Note: the PDK is modified. The flow below ran on ASAP7 with modified .lib files, in which the cells' delays, pin capacitances and power were randomly rescaled. The results are therefore not those of the original ASAP7. The other PDK files (.lef, .gds, wire RC) are unchanged.

File: src/rtl/bcd_a_binario_pkg.sv
// bcd_pkg: shared types and constants for the BCD-to-binary converter.
// Field layout of the 3-digit BCD word and FSM state encoding.
package bcd_pkg;

  typedef enum logic [1:0] {
    IDLE  = 2'd0,
    SHIFT = 2'd1,
    DONE  = 2'd2
  } state_t;

  localparam int ITER    = 9;
  localparam int BCD_W   = 10;
  localparam int BIN_W   = 9;
  localparam int DIGIT_W = 4;
  localparam int HUND_W  = 2;
  localparam int CNT_W   = 4;

  localparam int UNITS_LSB = 0;
  localparam int TENS_LSB  = 4;
  localparam int HUND_LSB  = 8;

  localparam logic [CNT_W-1:0] CNT_LAST = CNT_W'(ITER - 1);

  function automatic logic digit_bad(logic [DIGIT_W-1:0] d);
    return d > 4'd9;
  endfunction

endpackage

File: src/rtl/bcd_a_binario_if.sv
// bcd_a_binario_if: input and result valid/ready channels of the converter.
// master drives BCD words and accepts results; slave is the converter.
interface bcd_a_binario_if;
  import bcd_pkg::*;

  logic [BCD_W-1:0] bcd_in;
  logic             in_valid;
  logic             in_ready;
  logic [BIN_W-1:0] bin_out;
  logic             out_valid;
  logic             out_ready;
  logic             out_err;

  modport master (
    output bcd_in, in_valid, out_ready,
    input  in_ready, bin_out, out_valid, out_err
  );

  modport slave (
    input  bcd_in, in_valid, out_ready,
    output in_ready, bin_out, out_valid, out_err
  );

endinterface

File: src/rtl/bcd_a_binario_bloque_restador.sv
// bloque_restador: BCD digit corrector, subtracts 3 when the digit is >= 8.
// Inverse of the add-3 cell of the binary-to-BCD direction.
module bloque_restador
  import bcd_pkg::*;
(
  input  logic [DIGIT_W-1:0] i_d,
  output logic [DIGIT_W-1:0] o_d
);

  assign o_d = i_d[3] ? i_d - 4'd3 : i_d;

endmodule

File: src/rtl/bcd_a_binario.sv
// bcd_a_binario: reverse double-dabble, 3-digit BCD to 9-bit binary.
// Define BCD_CHECK_EN to flag tens/units > 9 on out_err.
module bcd_a_binario
  import bcd_pkg::*;
(
  input  logic           clk,
  input  logic           reset,
  bcd_a_binario_if.slave bus
);

  localparam int SH_W = BCD_W + BIN_W;

  state_t             r_state, w_state;
  logic [BCD_W-1:0]   r_bcd, w_bcd;
  logic [BIN_W-1:0]   r_bin, w_bin;
  logic [BIN_W-1:0]   r_out, w_out;
  logic [CNT_W-1:0]   r_cnt, w_cnt;
  logic [SH_W-1:0]    w_sh;
  logic [DIGIT_W-1:0] w_tens, w_units;
  logic [BIN_W-1:0]   w_res;
  logic               w_last;

  assign w_sh   = {r_bcd, r_bin} >> 1;
  assign w_last = (r_cnt == CNT_LAST);

  bloque_restador u_tens (
    .i_d (w_sh[BIN_W+TENS_LSB +: DIGIT_W]),
    .o_d (w_tens)
  );

  bloque_restador u_units (
    .i_d (w_sh[BIN_W+UNITS_LSB +: DIGIT_W]),
    .o_d (w_units)
  );

`ifdef BCD_CHECK_EN
  logic r_flag;
  logic r_err;

  // Flag is captured with the operand and only surfaces in DONE.
  always_ff @(posedge clk) begin
    if (reset) begin
      r_flag <= 1'b0;
      r_err  <= 1'b0;
    end else begin
      case (r_state)
        IDLE:
          if (bus.in_valid)
            r_flag <= digit_bad(bus.bcd_in[TENS_LSB +: DIGIT_W]) |
                      digit_bad(bus.bcd_in[UNITS_LSB +: DIGIT_W]);
        SHIFT:
          if (w_last) r_err <= r_flag;
        DONE:
          if (bus.out_ready) r_err <= 1'b0;
        default: ;
      endcase
    end
  end

  assign w_res       = r_flag ? '0 : w_sh[BIN_W-1:0];
  assign bus.out_err = r_err;
`else
  assign w_res       = w_sh[BIN_W-1:0];
  assign bus.out_err = 1'b0;
`endif

  always_ff @(posedge clk) begin
    if (reset) begin
      r_state <= IDLE;
      r_bcd   <= '0;
      r_bin   <= '0;
      r_out   <= '0;
      r_cnt   <= '0;
    end else begin
      r_state <= w_state;
      r_bcd   <= w_bcd;
      r_bin   <= w_bin;
      r_out   <= w_out;
      r_cnt   <= w_cnt;
    end
  end

  always_comb begin
    w_state = r_state;
    w_bcd   = r_bcd;
    w_bin   = r_bin;
    w_out   = r_out;
    w_cnt   = r_cnt;
    case (r_state)
      IDLE: begin
        if (bus.in_valid) begin
          w_state = SHIFT;
          w_bcd   = bus.bcd_in;
          w_bin   = '0;
          w_cnt   = '0;
        end
      end
      SHIFT: begin
        // Hundreds never reaches 8 after a shift, so it is not corrected.
        w_bcd = {w_sh[SH_W-1 -: HUND_W], w_tens, w_units};
        w_bin = w_sh[BIN_W-1:0];
        w_cnt = r_cnt + 4'd1;
        if (w_last) begin
          w_state = DONE;
          w_out   = w_res;
        end
      end
      DONE: begin
        if (bus.out_ready) w_state = IDLE;
      end
      default: w_state = IDLE;
    endcase
  end

  assign bus.in_ready  = (r_state == IDLE);
  assign bus.out_valid = (r_state == DONE);
  assign bus.bin_out   = r_out;

endmodule

File: src/flat_wrapper.sv
// flat-port wrapper written by rule: the top's interface ports become plain ports
module bcd_a_binario_flat import bcd_pkg::*;
  (clk, reset, bus_bcd_in, bus_in_valid, bus_out_ready, bus_in_ready, bus_bin_out, bus_out_valid, bus_out_err);
  bcd_a_binario_if bus_i ();
  input  logic clk;
  input  logic reset;
  input wire logic [$bits(bus_i.bcd_in)-1:0] bus_bcd_in;
  input wire logic [$bits(bus_i.in_valid)-1:0] bus_in_valid;
  input wire logic [$bits(bus_i.out_ready)-1:0] bus_out_ready;
  output wire logic [$bits(bus_i.in_ready)-1:0] bus_in_ready;
  output wire logic [$bits(bus_i.bin_out)-1:0] bus_bin_out;
  output wire logic [$bits(bus_i.out_valid)-1:0] bus_out_valid;
  output wire logic [$bits(bus_i.out_err)-1:0] bus_out_err;
  assign bus_i.bcd_in = bus_bcd_in;
  assign bus_i.in_valid = bus_in_valid;
  assign bus_i.out_ready = bus_out_ready;
  assign bus_in_ready = bus_i.in_ready;
  assign bus_bin_out = bus_i.bin_out;
  assign bus_out_valid = bus_i.out_valid;
  assign bus_out_err = bus_i.out_err;
  bcd_a_binario u_core (.clk(clk), .reset(reset), .bus(bus_i));
endmodule
File: config.mk
export PLATFORM = asap7
export DESIGN_NAME = bcd_a_binario_flat
export DESIGN_NICKNAME = d
export VERILOG_FILES = /design/src/rtl/bcd_a_binario_pkg.sv /design/src/rtl/bcd_a_binario_if.sv /design/src/rtl/bcd_a_binario_bloque_restador.sv /design/src/rtl/bcd_a_binario.sv /design/src/flat_wrapper.sv
export SDC_FILE = /design/constraint.sdc
export NUM_CORES = 1
export LEC_CHECK = 0
export ABC_CLOCK_PERIOD_IN_PS = 230
export BUFFER_PORTS_ARGS = -buffer_cell BUFx2_ASAP7_75t_R
export CAP_MARGIN = 30
export CORE_ASPECT_RATIO = 0.75
export CORE_UTILIZATION = 53
export CORNER = WC
export CTS_BUF_LIST = BUFx2_ASAP7_75t_R
export DETAILED_ROUTE_END_ITERATION = 12
export PLACE_DENSITY = 0.79
export SLEW_MARGIN = 20
export SYNTH_ARGS = -nofsm -noshare
export SYNTH_HDL_FRONTEND = slang
export SYNTH_SLANG_ARGS = --single-unit
export WC_NLDM_LIB_FILES = /design/modified/asap7sc7p5t_AO_RVT_SS_nldm_211120.lib /design/modified/asap7sc7p5t_INVBUF_RVT_SS_nldm_220122.lib /design/modified/asap7sc7p5t_OA_RVT_SS_nldm_211120.lib /design/modified/asap7sc7p5t_SIMPLE_RVT_SS_nldm_211120.lib /design/modified/asap7sc7p5t_SEQ_RVT_SS_nldm_220123.lib
File: constraint.sdc
# times in ps, capacitances in fF
create_clock -name clk -period 230 [get_ports clk]
set_input_delay 34.5 -clock clk [delete_from_list [all_inputs] [get_ports clk]]
set_output_delay 34.5 -clock clk [all_outputs]
set_load 1 [all_outputs]
File: asap7_excerpts/config.mk
# From asap7/config.mk (excerpt)
# The design's config.mk overrides what is set with ?=.
export DONT_USE_CELLS          = *x1p*_ASAP7* *xp*_ASAP7*
export DONT_USE_CELLS          += SDF* ICG*
export IO_PLACER_H             ?= M4
export IO_PLACER_V             ?= M5
export MIN_ROUTING_LAYER       ?= M2
export MIN_CLK_ROUTING_LAYER   ?= M4
export MAX_ROUTING_LAYER       ?= M7
File: asap7_excerpts/tech.lef
# From asap7/lef/asap7_tech_1x_201209.lef (excerpt)
LAYER M1
  TYPE ROUTING ;
  DIRECTION VERTICAL ;
  PITCH 0.036 ;
  WIDTH 0.018 ;
END M1
LAYER M2
  TYPE ROUTING ;
  DIRECTION HORIZONTAL ;
  WIDTH 0.018 ;
  PITCH 0.045 0.036 ;
END M2
LAYER M3
  TYPE ROUTING ;
  DIRECTION VERTICAL ;
  PITCH 0.036 ;
  WIDTH 0.018 ;
END M3
LAYER M4
  TYPE ROUTING ;
  DIRECTION HORIZONTAL ;
  PITCH 0.048 ;
  WIDTH 0.024 ;
END M4
LAYER M5
  TYPE ROUTING ;
  DIRECTION VERTICAL ;
  PITCH 0.048 ;
  WIDTH 0.024 ;
END M5
LAYER M6
  TYPE ROUTING ;
  DIRECTION HORIZONTAL ;
  PITCH 0.064 ;
  WIDTH 0.032 ;
END M6
LAYER M7
  TYPE ROUTING ;
  DIRECTION VERTICAL ;
  PITCH 0.064 ;
  WIDTH 0.032 ;
  TYPE ROUTING ;
  DIRECTION VERTICAL ;
END M7
# From asap7/lef/asap7sc7p5t_28_R_1x_220121a.lef (excerpt)
SITE asap7sc7p5t
  CLASS CORE ;
  SIZE 0.054 BY 0.270 ;
END asap7sc7p5t
File: asap7_excerpts/setRC.tcl
# From asap7/setRC.tcl (excerpt)
# kohm/um and fF/um, for estimates until the routed wires are extracted.
set_layer_rc -layer M2 -resistance 4.62311E-02 -capacitance 1.84542E-01
set_layer_rc -layer M3 -resistance 3.63251E-02 -capacitance 1.53955E-01
set_layer_rc -layer M4 -resistance 2.03083E-02 -capacitance 1.89434E-01
set_layer_rc -layer M5 -resistance 1.93005E-02 -capacitance 1.71593E-01
set_layer_rc -layer M6 -resistance 1.18619E-02 -capacitance 1.76146E-01
set_layer_rc -layer M7 -resistance 1.25311E-02 -capacitance 1.47030E-01
set_wire_rc -signal -resistance 3.23151E-02 -capacitance 1.73323E-01
set_wire_rc -clock -resistance 5.13971E-02 -capacitance 1.44549E-01
File: asap7_excerpts/modified/cells.lib
/* modified .lib (not the original values) */
/* An excerpt, not the whole library; the values are the modified ones that the flow read. It holds,
   for a selection of cell families, the type with the most total area after synthesis. Some cells
   of the worst setup path after synthesis are included. Some of that path's arcs have their delay
   table, with only the index points near the path's slews and loads. Where several tables fit an
   arc's edges, the slowest sets its delay; tables that set no delay on this path are left out. The
   other tables are samples, cut to their first index points. All files have the units and
   conditions of the first. Everything else is left out. */
/* /design/modified/asap7sc7p5t_AO_RVT_SS_nldm_211120.lib (modified) */
library (asap7sc7p5t_AO_RVT_SS_nldm_211120) {
  delay_model : table_lookup;
  capacitive_load_unit (1,ff);
  leakage_power_unit : "1pW";
  time_unit : "1ps";
  voltage_unit : "1V";
  nom_voltage : 0.63;
  lu_table_template (delay_template_7x7_x1) {
    variable_1 : input_net_transition;
    variable_2 : total_output_net_capacitance;
  }
  cell (AO21x1_ASAP7_75t_R) {
    area : 0.08748;
    leakage_power () {
      value : 861.608;
    }
    pin (Y) {
      direction : output;
      function : "(A1 * A2) + (B)";
      max_capacitance : 46.08;
      timing () {
        related_pin : "A1";
        timing_sense : positive_unate;
        timing_type : combinational;
        cell_rise (delay_template_7x7_x1) {
          index_1 ("5, 10");
          index_2 ("0.72, 1.44, 2.88");
          values ( \
            "14.7182, 17.8502, 23.6204", \
            "15.4714, 18.6052, 24.3746" \
          );
        }
      }
    }
    pin (A1) {
      direction : input;
      capacitance : 0.478491;
      rise_capacitance : 0.478491;
      fall_capacitance : 0.471566;
    }
    pin (A2) {
      direction : input;
      capacitance : 0.491274;
      rise_capacitance : 0.491053;
      fall_capacitance : 0.491274;
    }
    pin (B) {
      direction : input;
      capacitance : 0.492101;
      rise_capacitance : 0.488567;
      fall_capacitance : 0.492101;
    }
  }
}
/* /design/modified/asap7sc7p5t_INVBUF_RVT_SS_nldm_220122.lib (modified) */
library (asap7sc7p5t_INVBUF_RVT_SS_nldm_211120) {
  lu_table_template (delay_template_7x7_x1) {
    variable_1 : input_net_transition;
    variable_2 : total_output_net_capacitance;
  }
  cell (BUFx12f_ASAP7_75t_R) {
    area : 0.26244;
    leakage_power () {
      value : 5544.55;
    }
    pin (Y) {
      direction : output;
      function : "A";
      max_capacitance : 368.64;
      timing () {
        related_pin : "A";
        timing_sense : positive_unate;
        timing_type : combinational;
        cell_rise (delay_template_7x7_x1) {
          index_1 ("40, 80");
          index_2 ("5.76, 11.52, 23.04");
          values ( \
            "22.0765, 24.7225, 29.3566", \
            "28.2157, 30.9405, 35.7099" \
          );
        }
        cell_fall (delay_template_7x7_x1) {
          index_1 ("20, 40, 80, 160");
          index_2 ("11.52, 23.04");
          values ( \
            "21.8019, 25.6903", \
            "26.4422, 30.3553", \
            "33.2449, 37.3479", \
            "42.3609, 46.7192" \
          );
        }
      }
    }
    pin (A) {
      direction : input;
      capacitance : 2.69798;
      rise_capacitance : 2.69798;
      fall_capacitance : 2.69678;
    }
  }
  cell (INVx11_ASAP7_75t_R) {
    area : 0.18954;
    pin (Y) {
      direction : output;
      function : "!A";
      max_capacitance : 368.64;
      timing () {
        related_pin : "A";
        timing_sense : negative_unate;
        timing_type : combinational;
        cell_rise (delay_template_7x7_x1) {
          index_1 ("10, 20");
          index_2 ("5.76, 11.52");
          values ( \
            "8.68804, 11.6908", \
            "11.2907, 14.7276" \
          );
        }
      }
    }
    pin (A) {
      direction : input;
      capacitance : 7.03752;
      rise_capacitance : 7.03752;
      fall_capacitance : 7.03426;
    }
  }
  cell (INVx1_ASAP7_75t_R) {
    area : 0.04374;
    leakage_power () {
      value : 594.013;
    }
    pin (Y) {
      direction : output;
      function : "!A";
      max_capacitance : 46.08;
    }
    pin (A) {
      direction : input;
      capacitance : 0.694519;
      rise_capacitance : 0.694519;
      fall_capacitance : 0.693734;
    }
  }
}
/* /design/modified/asap7sc7p5t_OA_RVT_SS_nldm_211120.lib (modified) */
library (asap7sc7p5t_OA_RVT_SS_nldm_211120) {
  lu_table_template (delay_template_7x7_x1) {
    variable_1 : input_net_transition;
    variable_2 : total_output_net_capacitance;
  }
  power_lut_template (power_template_7x7_x1) {
    variable_1 : input_transition_time;
    variable_2 : total_output_net_capacitance;
  }
  cell (OA211x2_ASAP7_75t_R) {
    area : 0.11664;
    leakage_power () {
      value : 1032.57;
    }
    pin (Y) {
      direction : output;
      function : "(A1 * B * C) + (A2 * B * C)";
      max_capacitance : 92.16;
      timing () {
        related_pin : "B";
        timing_sense : positive_unate;
        timing_type : combinational;
        when : "(A1 * A2 * C)";
        cell_fall (delay_template_7x7_x1) {
          index_1 ("10, 20");
          index_2 ("1.44, 2.88");
          values ( \
            "51.1068, 56.9585", \
            "54.1172, 59.9665" \
          );
        }
      }
      internal_power () {
        related_pin : "C";
        when : "(!A1 * A2 * B)";
        rise_power (power_template_7x7_x1) {
          index_1 ("5, 10, 20");
          index_2 ("1.44, 2.88, 5.76");
          values ( \
            "0.111037, 0.113947, 0.118084", \
            "0.110515, 0.113433, 0.117609", \
            "0.109596, 0.112746, 0.116863" \
          );
        }
      }
    }
    pin (A1) {
      direction : input;
      capacitance : 0.475144;
      rise_capacitance : 0.472557;
      fall_capacitance : 0.475144;
    }
    pin (A2) {
      direction : input;
      capacitance : 0.505473;
      rise_capacitance : 0.505473;
      fall_capacitance : 0.505001;
    }
    pin (B) {
      direction : input;
      capacitance : 0.383189;
      rise_capacitance : 0.383189;
      fall_capacitance : 0.377932;
    }
    pin (C) {
      direction : input;
      capacitance : 0.393914;
      rise_capacitance : 0.393914;
      fall_capacitance : 0.386682;
    }
  }
}
/* /design/modified/asap7sc7p5t_SIMPLE_RVT_SS_nldm_211120.lib (modified) */
library (asap7sc7p5t_SIMPLE_RVT_SS_nldm_211120) {
  lu_table_template (delay_template_7x7_x1) {
    variable_1 : input_net_transition;
    variable_2 : total_output_net_capacitance;
  }
  power_lut_template (power_template_7x7_x1) {
    variable_1 : input_transition_time;
    variable_2 : total_output_net_capacitance;
  }
  cell (AND2x2_ASAP7_75t_R) {
    area : 0.08748;
    leakage_power () {
      value : 1400.25;
    }
    pin (Y) {
      direction : output;
      function : "(A * B)";
      max_capacitance : 92.16;
    }
    pin (A) {
      direction : input;
      capacitance : 0.572795;
      rise_capacitance : 0.572795;
      fall_capacitance : 0.559557;
    }
    pin (B) {
      direction : input;
      capacitance : 0.627697;
      rise_capacitance : 0.627057;
      fall_capacitance : 0.627697;
    }
  }
  cell (AND5x2_ASAP7_75t_R) {
    area : 0.2916;
    pin (Y) {
      direction : output;
      function : "(A * B * C * D * E)";
      max_capacitance : 368.64;
      timing () {
        related_pin : "B";
        timing_sense : positive_unate;
        timing_type : combinational;
        cell_rise (delay_template_7x7_x1) {
          index_1 ("5, 10, 20");
          index_2 ("5.76, 11.52");
          values ( \
            "36.1007, 47.2699", \
            "36.8192, 47.9897", \
            "38.2222, 49.3947" \
          );
        }
      }
    }
    pin (A) {
      direction : input;
      capacitance : 1.19144;
      rise_capacitance : 1.18813;
      fall_capacitance : 1.19144;
    }
    pin (B) {
      direction : input;
      capacitance : 1.13293;
      rise_capacitance : 1.13293;
      fall_capacitance : 1.09341;
    }
    pin (C) {
      direction : input;
      capacitance : 1.16776;
      rise_capacitance : 1.16776;
      fall_capacitance : 1.12743;
    }
    pin (D) {
      direction : input;
      capacitance : 1.12894;
      rise_capacitance : 1.12894;
      fall_capacitance : 1.07924;
    }
    pin (E) {
      direction : input;
      capacitance : 1.11113;
      rise_capacitance : 1.11113;
      fall_capacitance : 1.06265;
    }
  }
  cell (NAND2x1_ASAP7_75t_R) {
    area : 0.08748;
    leakage_power () {
      value : 581.343;
    }
    pin (Y) {
      direction : output;
      function : "(!A) + (!B)";
      max_capacitance : 46.08;
      timing () {
        related_pin : "B";
        timing_sense : negative_unate;
        timing_type : combinational;
        cell_fall (delay_template_7x7_x1) {
          index_1 ("10, 20, 40");
          index_2 ("0.72, 1.44");
          values ( \
            "9.73327, 12.6633", \
            "12.4236, 15.7623", \
            "16.0362, 20.621" \
          );
        }
      }
      internal_power () {
        related_pin : "B";
        rise_power (power_template_7x7_x1) {
          index_1 ("5, 10");
          index_2 ("0.72, 1.44");
          values ( \
            "0.140899, 0.145306", \
            "0.135112, 0.14063" \
          );
        }
      }
    }
    pin (A) {
      direction : input;
      capacitance : 1.10063;
      rise_capacitance : 1.10063;
      fall_capacitance : 1.06198;
    }
    pin (B) {
      direction : input;
      capacitance : 1.10009;
      rise_capacitance : 1.09998;
      fall_capacitance : 1.10009;
    }
  }
  cell (NOR2x1_ASAP7_75t_R) {
    area : 0.08748;
    leakage_power () {
      value : 676.265;
    }
    pin (Y) {
      direction : output;
      function : "(!A * !B)";
      max_capacitance : 46.08;
      timing () {
        related_pin : "A";
        timing_sense : negative_unate;
        timing_type : combinational;
        cell_rise (delay_template_7x7_x1) {
          index_1 ("5, 10, 20");
          index_2 ("0.72, 1.44");
          values ( \
            "9.06405, 12.0866", \
            "10.1249, 13.1699", \
            "11.9614, 15.0292" \
          );
        }
      }
    }
    pin (A) {
      direction : input;
      capacitance : 0.874391;
      rise_capacitance : 0.849176;
      fall_capacitance : 0.874391;
    }
    pin (B) {
      direction : input;
      capacitance : 0.888758;
      rise_capacitance : 0.888758;
      fall_capacitance : 0.887156;
    }
  }
  cell (OR3x1_ASAP7_75t_R) {
    area : 0.08748;
    leakage_power () {
      value : 865.253;
    }
    pin (Y) {
      direction : output;
      function : "(A) + (B) + (C)";
      max_capacitance : 46.08;
      timing () {
        related_pin : "A";
        timing_sense : positive_unate;
        timing_type : combinational;
        cell_rise (delay_template_7x7_x1) {
          index_1 ("5, 10, 20");
          index_2 ("0.72, 1.44, 2.88");
          values ( \
            "10.0104, 12.5464, 17.4059", \
            "10.9179, 13.4664, 18.3488", \
            "12.7277, 15.2627, 20.0896" \
          );
        }
      }
    }
    pin (A) {
      direction : input;
      capacitance : 0.757867;
      rise_capacitance : 0.757867;
      fall_capacitance : 0.756846;
    }
    pin (B) {
      direction : input;
      capacitance : 0.705046;
      rise_capacitance : 0.695946;
      fall_capacitance : 0.705046;
    }
    pin (C) {
      direction : input;
      capacitance : 0.705765;
      rise_capacitance : 0.693436;
      fall_capacitance : 0.705765;
    }
  }
  cell (TIELOx1_ASAP7_75t_R) {
    area : 0.04374;
    leakage_power () {
      value : 1.19767;
    }
    pin (L) {
      direction : output;
      function : "0";
    }
  }
  cell (XNOR2x2_ASAP7_75t_R) {
    area : 0.16038;
    leakage_power () {
      value : 1803.98;
    }
    pin (Y) {
      direction : output;
      function : "(A * B) + (!A * !B)";
      max_capacitance : 92.16;
      timing () {
        related_pin : "A";
        timing_sense : positive_unate;
        timing_type : combinational;
        when : "B";
        cell_rise (delay_template_7x7_x1) {
          index_1 ("5, 10, 20");
          index_2 ("1.44, 2.88, 5.76");
          values ( \
            "29.0033, 34.3559, 43.6042", \
            "30.207, 35.5614, 44.8106", \
            "32.5793, 37.9239, 47.176" \
          );
        }
      }
    }
    pin (A) {
      direction : input;
      capacitance : 0.839038;
      rise_capacitance : 0.838281;
      fall_capacitance : 0.839038;
    }
    pin (B) {
      direction : input;
      capacitance : 0.798676;
      rise_capacitance : 0.798676;
      fall_capacitance : 0.719493;
    }
  }
}
/* /design/modified/asap7sc7p5t_SEQ_RVT_SS_nldm_220123.lib (modified) */
library (asap7sc7p5t_SEQ_RVT_SS_nldm_220123) {
  lu_table_template (delay_template_7x7) {
    variable_1 : input_net_transition;
    variable_2 : total_output_net_capacitance;
  }
  power_lut_template (passive_power_template_7x1) {
    variable_1 : input_transition_time;
  }
  cell (DFFHQNx1_ASAP7_75t_R) {
    area : 0.2916;
    leakage_power () {
      value : 1731.53;
    }
    pin (QN) {
      direction : output;
      function : "IQN";
      max_capacitance : 46.08;
      timing () {
        related_pin : "CLK";
        timing_sense : non_unate;
        timing_type : rising_edge;
        cell_fall (delay_template_7x7) {
          index_1 ("5, 10");
          index_2 ("1.44, 2.88");
          values ( \
            "59.4837, 69.5536", \
            "60.8763, 70.9563" \
          );
        }
      }
    }
    pin (CLK) {
      direction : input;
      capacitance : 0.540432;
      rise_capacitance : 0.540346;
      fall_capacitance : 0.540432;
      internal_power () {
        when : "(!D * !QN)";
        fall_power (passive_power_template_7x1) {
          index_1 ("5, 10, 20");
          values ( \
            "0.586693, 0.583959, 0.578633" \
          );
        }
      }
    }
    pin (D) {
      direction : input;
      capacitance : 0.634918;
      rise_capacitance : 0.634918;
      fall_capacitance : 0.627575;
    }
    ff (IQN,IQNN) {
      clocked_on : "CLK";
      next_state : "!D";
    }
  }
}
The following results are with the modified .lib, not the original.
---- The excerpt's cells in the synthesized netlist ----
instances and area
  cell                           count  area (µm²)
  DFFHQNx1                       33     9.623
  OA211x2                        15     1.750
  NAND2x1                        16     1.400
  AND2x2                         13     1.137
  INVx1                          23     1.006
  AO21x1                         7      0.612
  OR3x1                          7      0.612
  BUFx12f                        2      0.525
  NOR2x1                         6      0.525
  XNOR2x2                        2      0.321
  AND5x2                         1      0.292
  INVx11                         1      0.190
  TIELOx1                        1      0.044
  types not in the excerpt (14)  47     5.570
  all cells                      174    23.605

---- Cell delays on the worst setup path before layout ----
No wires, ideal clock.
start of the path
  path type ............................... register to register
  launch clock arrival .................... 0.0 ps
arcs
  cell      pins     edges       slew at the input (ps)  output load (fF)  cell delay (ps)  arrival at the output (ps)
  DFFHQNx1  CLK->QN  rise->fall  0.0                     2.70              66.9             66.9
  BUFx12f   A->Y     fall->fall  40.9                    14.16             27.5             94.4
  INVx11    A->Y     fall->rise  14.0                    6.12              9.9              104.3
  AND5x2    B->Y     rise->rise  11.0                    11.50             48.1             152.4
  BUFx12f   A->Y     rise->rise  50.8                    5.65              23.7             176.0
  NAND2x1   B->Y     rise->fall  10.2                    0.38              8.4              184.4
  OA211x2   B->Y     fall->fall  12.5                    0.63              48.6             233.0
at the end point
  data arrival time ....................... 233.0 ps
  required time ........................... 221.8 ps
  setup slack ............................. -11.2 ps

The following results are with the modified .lib, not the original.
==> impl_metrics.json <==
{
  "ys_top_cells_by_count": "DFFHQNx1 (33), INVx1 (23), NAND2x1 (16)",
  "r2r_end": "u_core.r_bcd[5]$_SDFFE_PP0P_",
  "power.total_uw": 337,
  "rsz0062_at_grt": "true",
  "violations": "negative setup slack",
  "synthMostInstantiatedCell": "DFFHQNx1",
  "die_h_um": 7.78,
  "post-synth-top-area-cell": "DFFHQNx1",
  "placed_cell_area_um2": 27.2,
  "fillers": 222,
  "post-synth-top-area-fraction_pct": 40.8,
  "post-dp-hpwl_um": 311,
  "worstRegToRegCells": 5,
  "fin_setup_tns_ps": -108,
  "path_class": "flop to flop",
  "worstMarginPinSlew_ps": 82.8,
  "ant_nets": 0,
  "maxCapViolCount": 0,
  "fin_ws_ps": -12.6,
  "ys_async_sr_fraction_pct": 0,
  "synthesis.nets": 188,
  "grt_use_total_pct": 7.33,
  "crit_arrival_ps": 292,
  "core_area_um2": 43.5,
  "slew_viol_final": 0,
  "cts_tree": "built",
  "finalHoldViolCount": 0,
  "post_synth_num_cell_types": 27,
  "finClkSkew_ps": 6.33,
  "crit_path_end_kind": "flop",
  "cp_max_fo": 7,
  "slew-limit-headroom_pct": 74.1,
  "cpLargestDelayFamily": "compound AO/OA/AOI/OAI gates",
  "grt_overflow": 0,
  "cts-root-buf": "BUFx2",
  "slowest_delay_ps": 75,
  "grt_pass1_vias": 1668,
  "path_cells": "BUFx6f > INVx11 > OA21x2 > OA211x2 > AO32x1",
  "path_clk_slew_ps": 40,
  "worstPathRequired_ps": 279,
  "ys_ff_latch": 33,
  "m2Wirelength_um": 175,
  "grt_max_degree": 13,
  "initial_core_util_pct": 54.3,
  "crit_slowest_cell": "DFFHQNx1",
  "setup_viol": 23,
  "synthesis.area_um2": 23.6,
  "r2r_slack_ps": -13,
  "gp_congestion": 0.544,
  "timing.rr.start": "u_core.r_state[0]$_SDFFE_PP0P_",
  "period_share_pct": 105,
  "status": "complete, but fails checks",
  "drt_iter0_markers": 14,
  "cp-startpoint": "u_core.r_state[0]$_SDFFE_PP0P_",
  "dieArea_um2": 75.5,
  "multi_input_area_um2": 11.5,
  "m4WireLength_um": 30,
  "synthCells": 174,
  "synth_area_per_cell_um2": 0.136,
  "cts-buffers-inserted": 5,
  "area_growth_pct": 22.2,
  "io_pins": 26,
  "cp-start-kind": "flop",
  "seq_area_frac_synth_pct": 40.8,
  "synthFlopType": "DFFHQNx1",
  "maxClockFrequency_mhz": 4120,
  "grt_pass1_wl_um": 713,
  "hp-class": "input port to flop",
  "m3WireLength_um": 204,
  "p_leak_uw": 0.207,
  "highest_layer": "M5",
  "route.detailed.drc": 0,
  "power.density_mw_per_mm2": 11700,
  "cp.buffers_inverters": 2,
  "fin_crit_ps": 243,
  "fin_util_pct": 66.3,
  "insertion_delay_ps": 54,
  "nNetsFinal": 237,
  "seqCellArea_um2": 9.62,
  "h-tree-depth": 2,
  "wl_per_cell_um": 1.61,
  "ir_worst_vdd_uv": 3710,
  "synth_area_leaders": "DFFHQNx1 (41%), OA211x2 (7.4%), NAND2x1 (5.9%), OAI22x1 (4.9%), AND2x2 (4.8%)",
  "io_buffers": 24,
  "wl_um": 428,
  "placementRows": 21,
  "worstSetupPathDepth": 5,
  "cts_sinks": 33,
  "via_per_inst": 6.52,
  "synth_warnings": 1,
  "holdWs_ps": 3.19,
  "design_area_um2": 28.8,
  "crit_end": "u_core.r_bcd[5]$_SDFFE_PP0P_",
  "num_vias": 1735,
  "clockBufferDepth": 2,
  "drive_above_1_share_pct": 45.1,
  "n_antenna_cell": 0,
  "die_x_um": 9.71,
  "drt_pass1_iterations": 2
}
## sequential cells by signal, indices dropped and copies added (netlist names)
signal              cells
u_core.bus.bin_out      9
u_core.r_bcd           10
u_core.r_bin            8
u_core.r_cnt            4
u_core.r_state          2
## what timing repair did
item	4_1_cts	5_1_grt
resized for setup	12	3
hold endpoints to repair	1	0
hold buffers	1	0
gates cloned	1	0
setup buffers	3	3
pin swaps	9	7
setup endpoints to repair	20	27
## cells in the final DEF (no fill, tap or decap)
cell type and count:
INVx4 1, BUFx6f 9, AND2x2 12, NOR2x1 6, OR3x1 7, AOI221x1 2, NAND2x1 15, AO32x1 3
AOI211x1 2, AO21x1 7, INVx1 22, OA21x2 2, OR5x2 1, TIELOx1 1, OAI21x1 6, OAI22x1 8
XNOR2x2 2, AO221x1 4, AOI21x1 2, OA211x2 15, OR4x2 1, OR2x2 1, AND3x1 5, DFFHQNx1 33
AND5x2 1, INVx11 1, INVx2 3, NAND2x2 1, BUFx2 47, BUFx3 3, AND2x4 1
## logic make-up after synthesis
logic type / after synthesis / synth area share, %
other: 1 / 0.185
buffers and inverters: 36 / 10.7
AOI/OAI and AO/OA: 51 / 26.9
DFF: 33 / 40.8
xor gates and xnor gates: 2 / 1.36
and+or+nand+nor: 51 / 20.1
## power breakdown
group | total, µW | internal, µW | leakage (µW) | switching, µW
clock network | 72.0 | 17.4 | 0.00469 | 54.6
registers | 196 | 187 | 0.0474 | 9.19
logic | 69.1 | 30.6 | 0.155 | 38.3
total | 337 | 235 | 0.207 | 102
## worst min-delay path, stage by stage
cell and delay (ps):
BUFx2 16, NAND2x1 12, AOI221x1 12
## worst min path at each step
stage                     slack [ps]  depth (start not counted)                              to     startpoint
after global routing               1                          3    u_core.r_bcd[3]$_SDFFE_PP0P_  bus_bcd_in[3]
after floorplan                   44                          2    u_core.r_bcd[3]$_SDFFE_PP0P_  bus_bcd_in[3]
after CTS                          3                          3    u_core.r_bcd[3]$_SDFFE_PP0P_  bus_bcd_in[3]
after global placement            62                          3  u_core.r_state[1]$_SDFFE_PP0P_  bus_out_ready
final                              3                          3    u_core.r_bcd[3]$_SDFFE_PP0P_  bus_bcd_in[3]
after detailed placement          63                          3  u_core.r_state[1]$_SDFFE_PP0P_  bus_out_ready
## through the flow
step,setup slack (ps),cells
final,-12.6,266
after floorplan,-9.24,174
after CTS,-9.70,263
after detailed placement,-3.45,250
after global placement,-1.30,250
after global routing,-16.8,266
## routing by layer
layer / GRT usage [%] / vias up
M7: 0 / -
M6: 0 / 0
M5: 2.87 / 0
M4: 2.89 / 22
M3: 14.5 / 81
M2: 15.5 / 937
M1: - / 695
## area by class of cell
| class | count | share of cell area, % |
|---|---|---|
| clock inverters | 3 | 0.708 |
| flip-flops and latches | 33 | 33.4 |
| clock buffers | 5 | 1.26 |
| well taps | 42 | 4.25 |
| inverters | 24 | 4.20 |
| multi-input cells | 104 | 40.0 |
| tie cells | 1 | 0.152 |
| repair buffers | 54 | 16.1 |
Note: power is estimated with default switching activity, not from simulation.
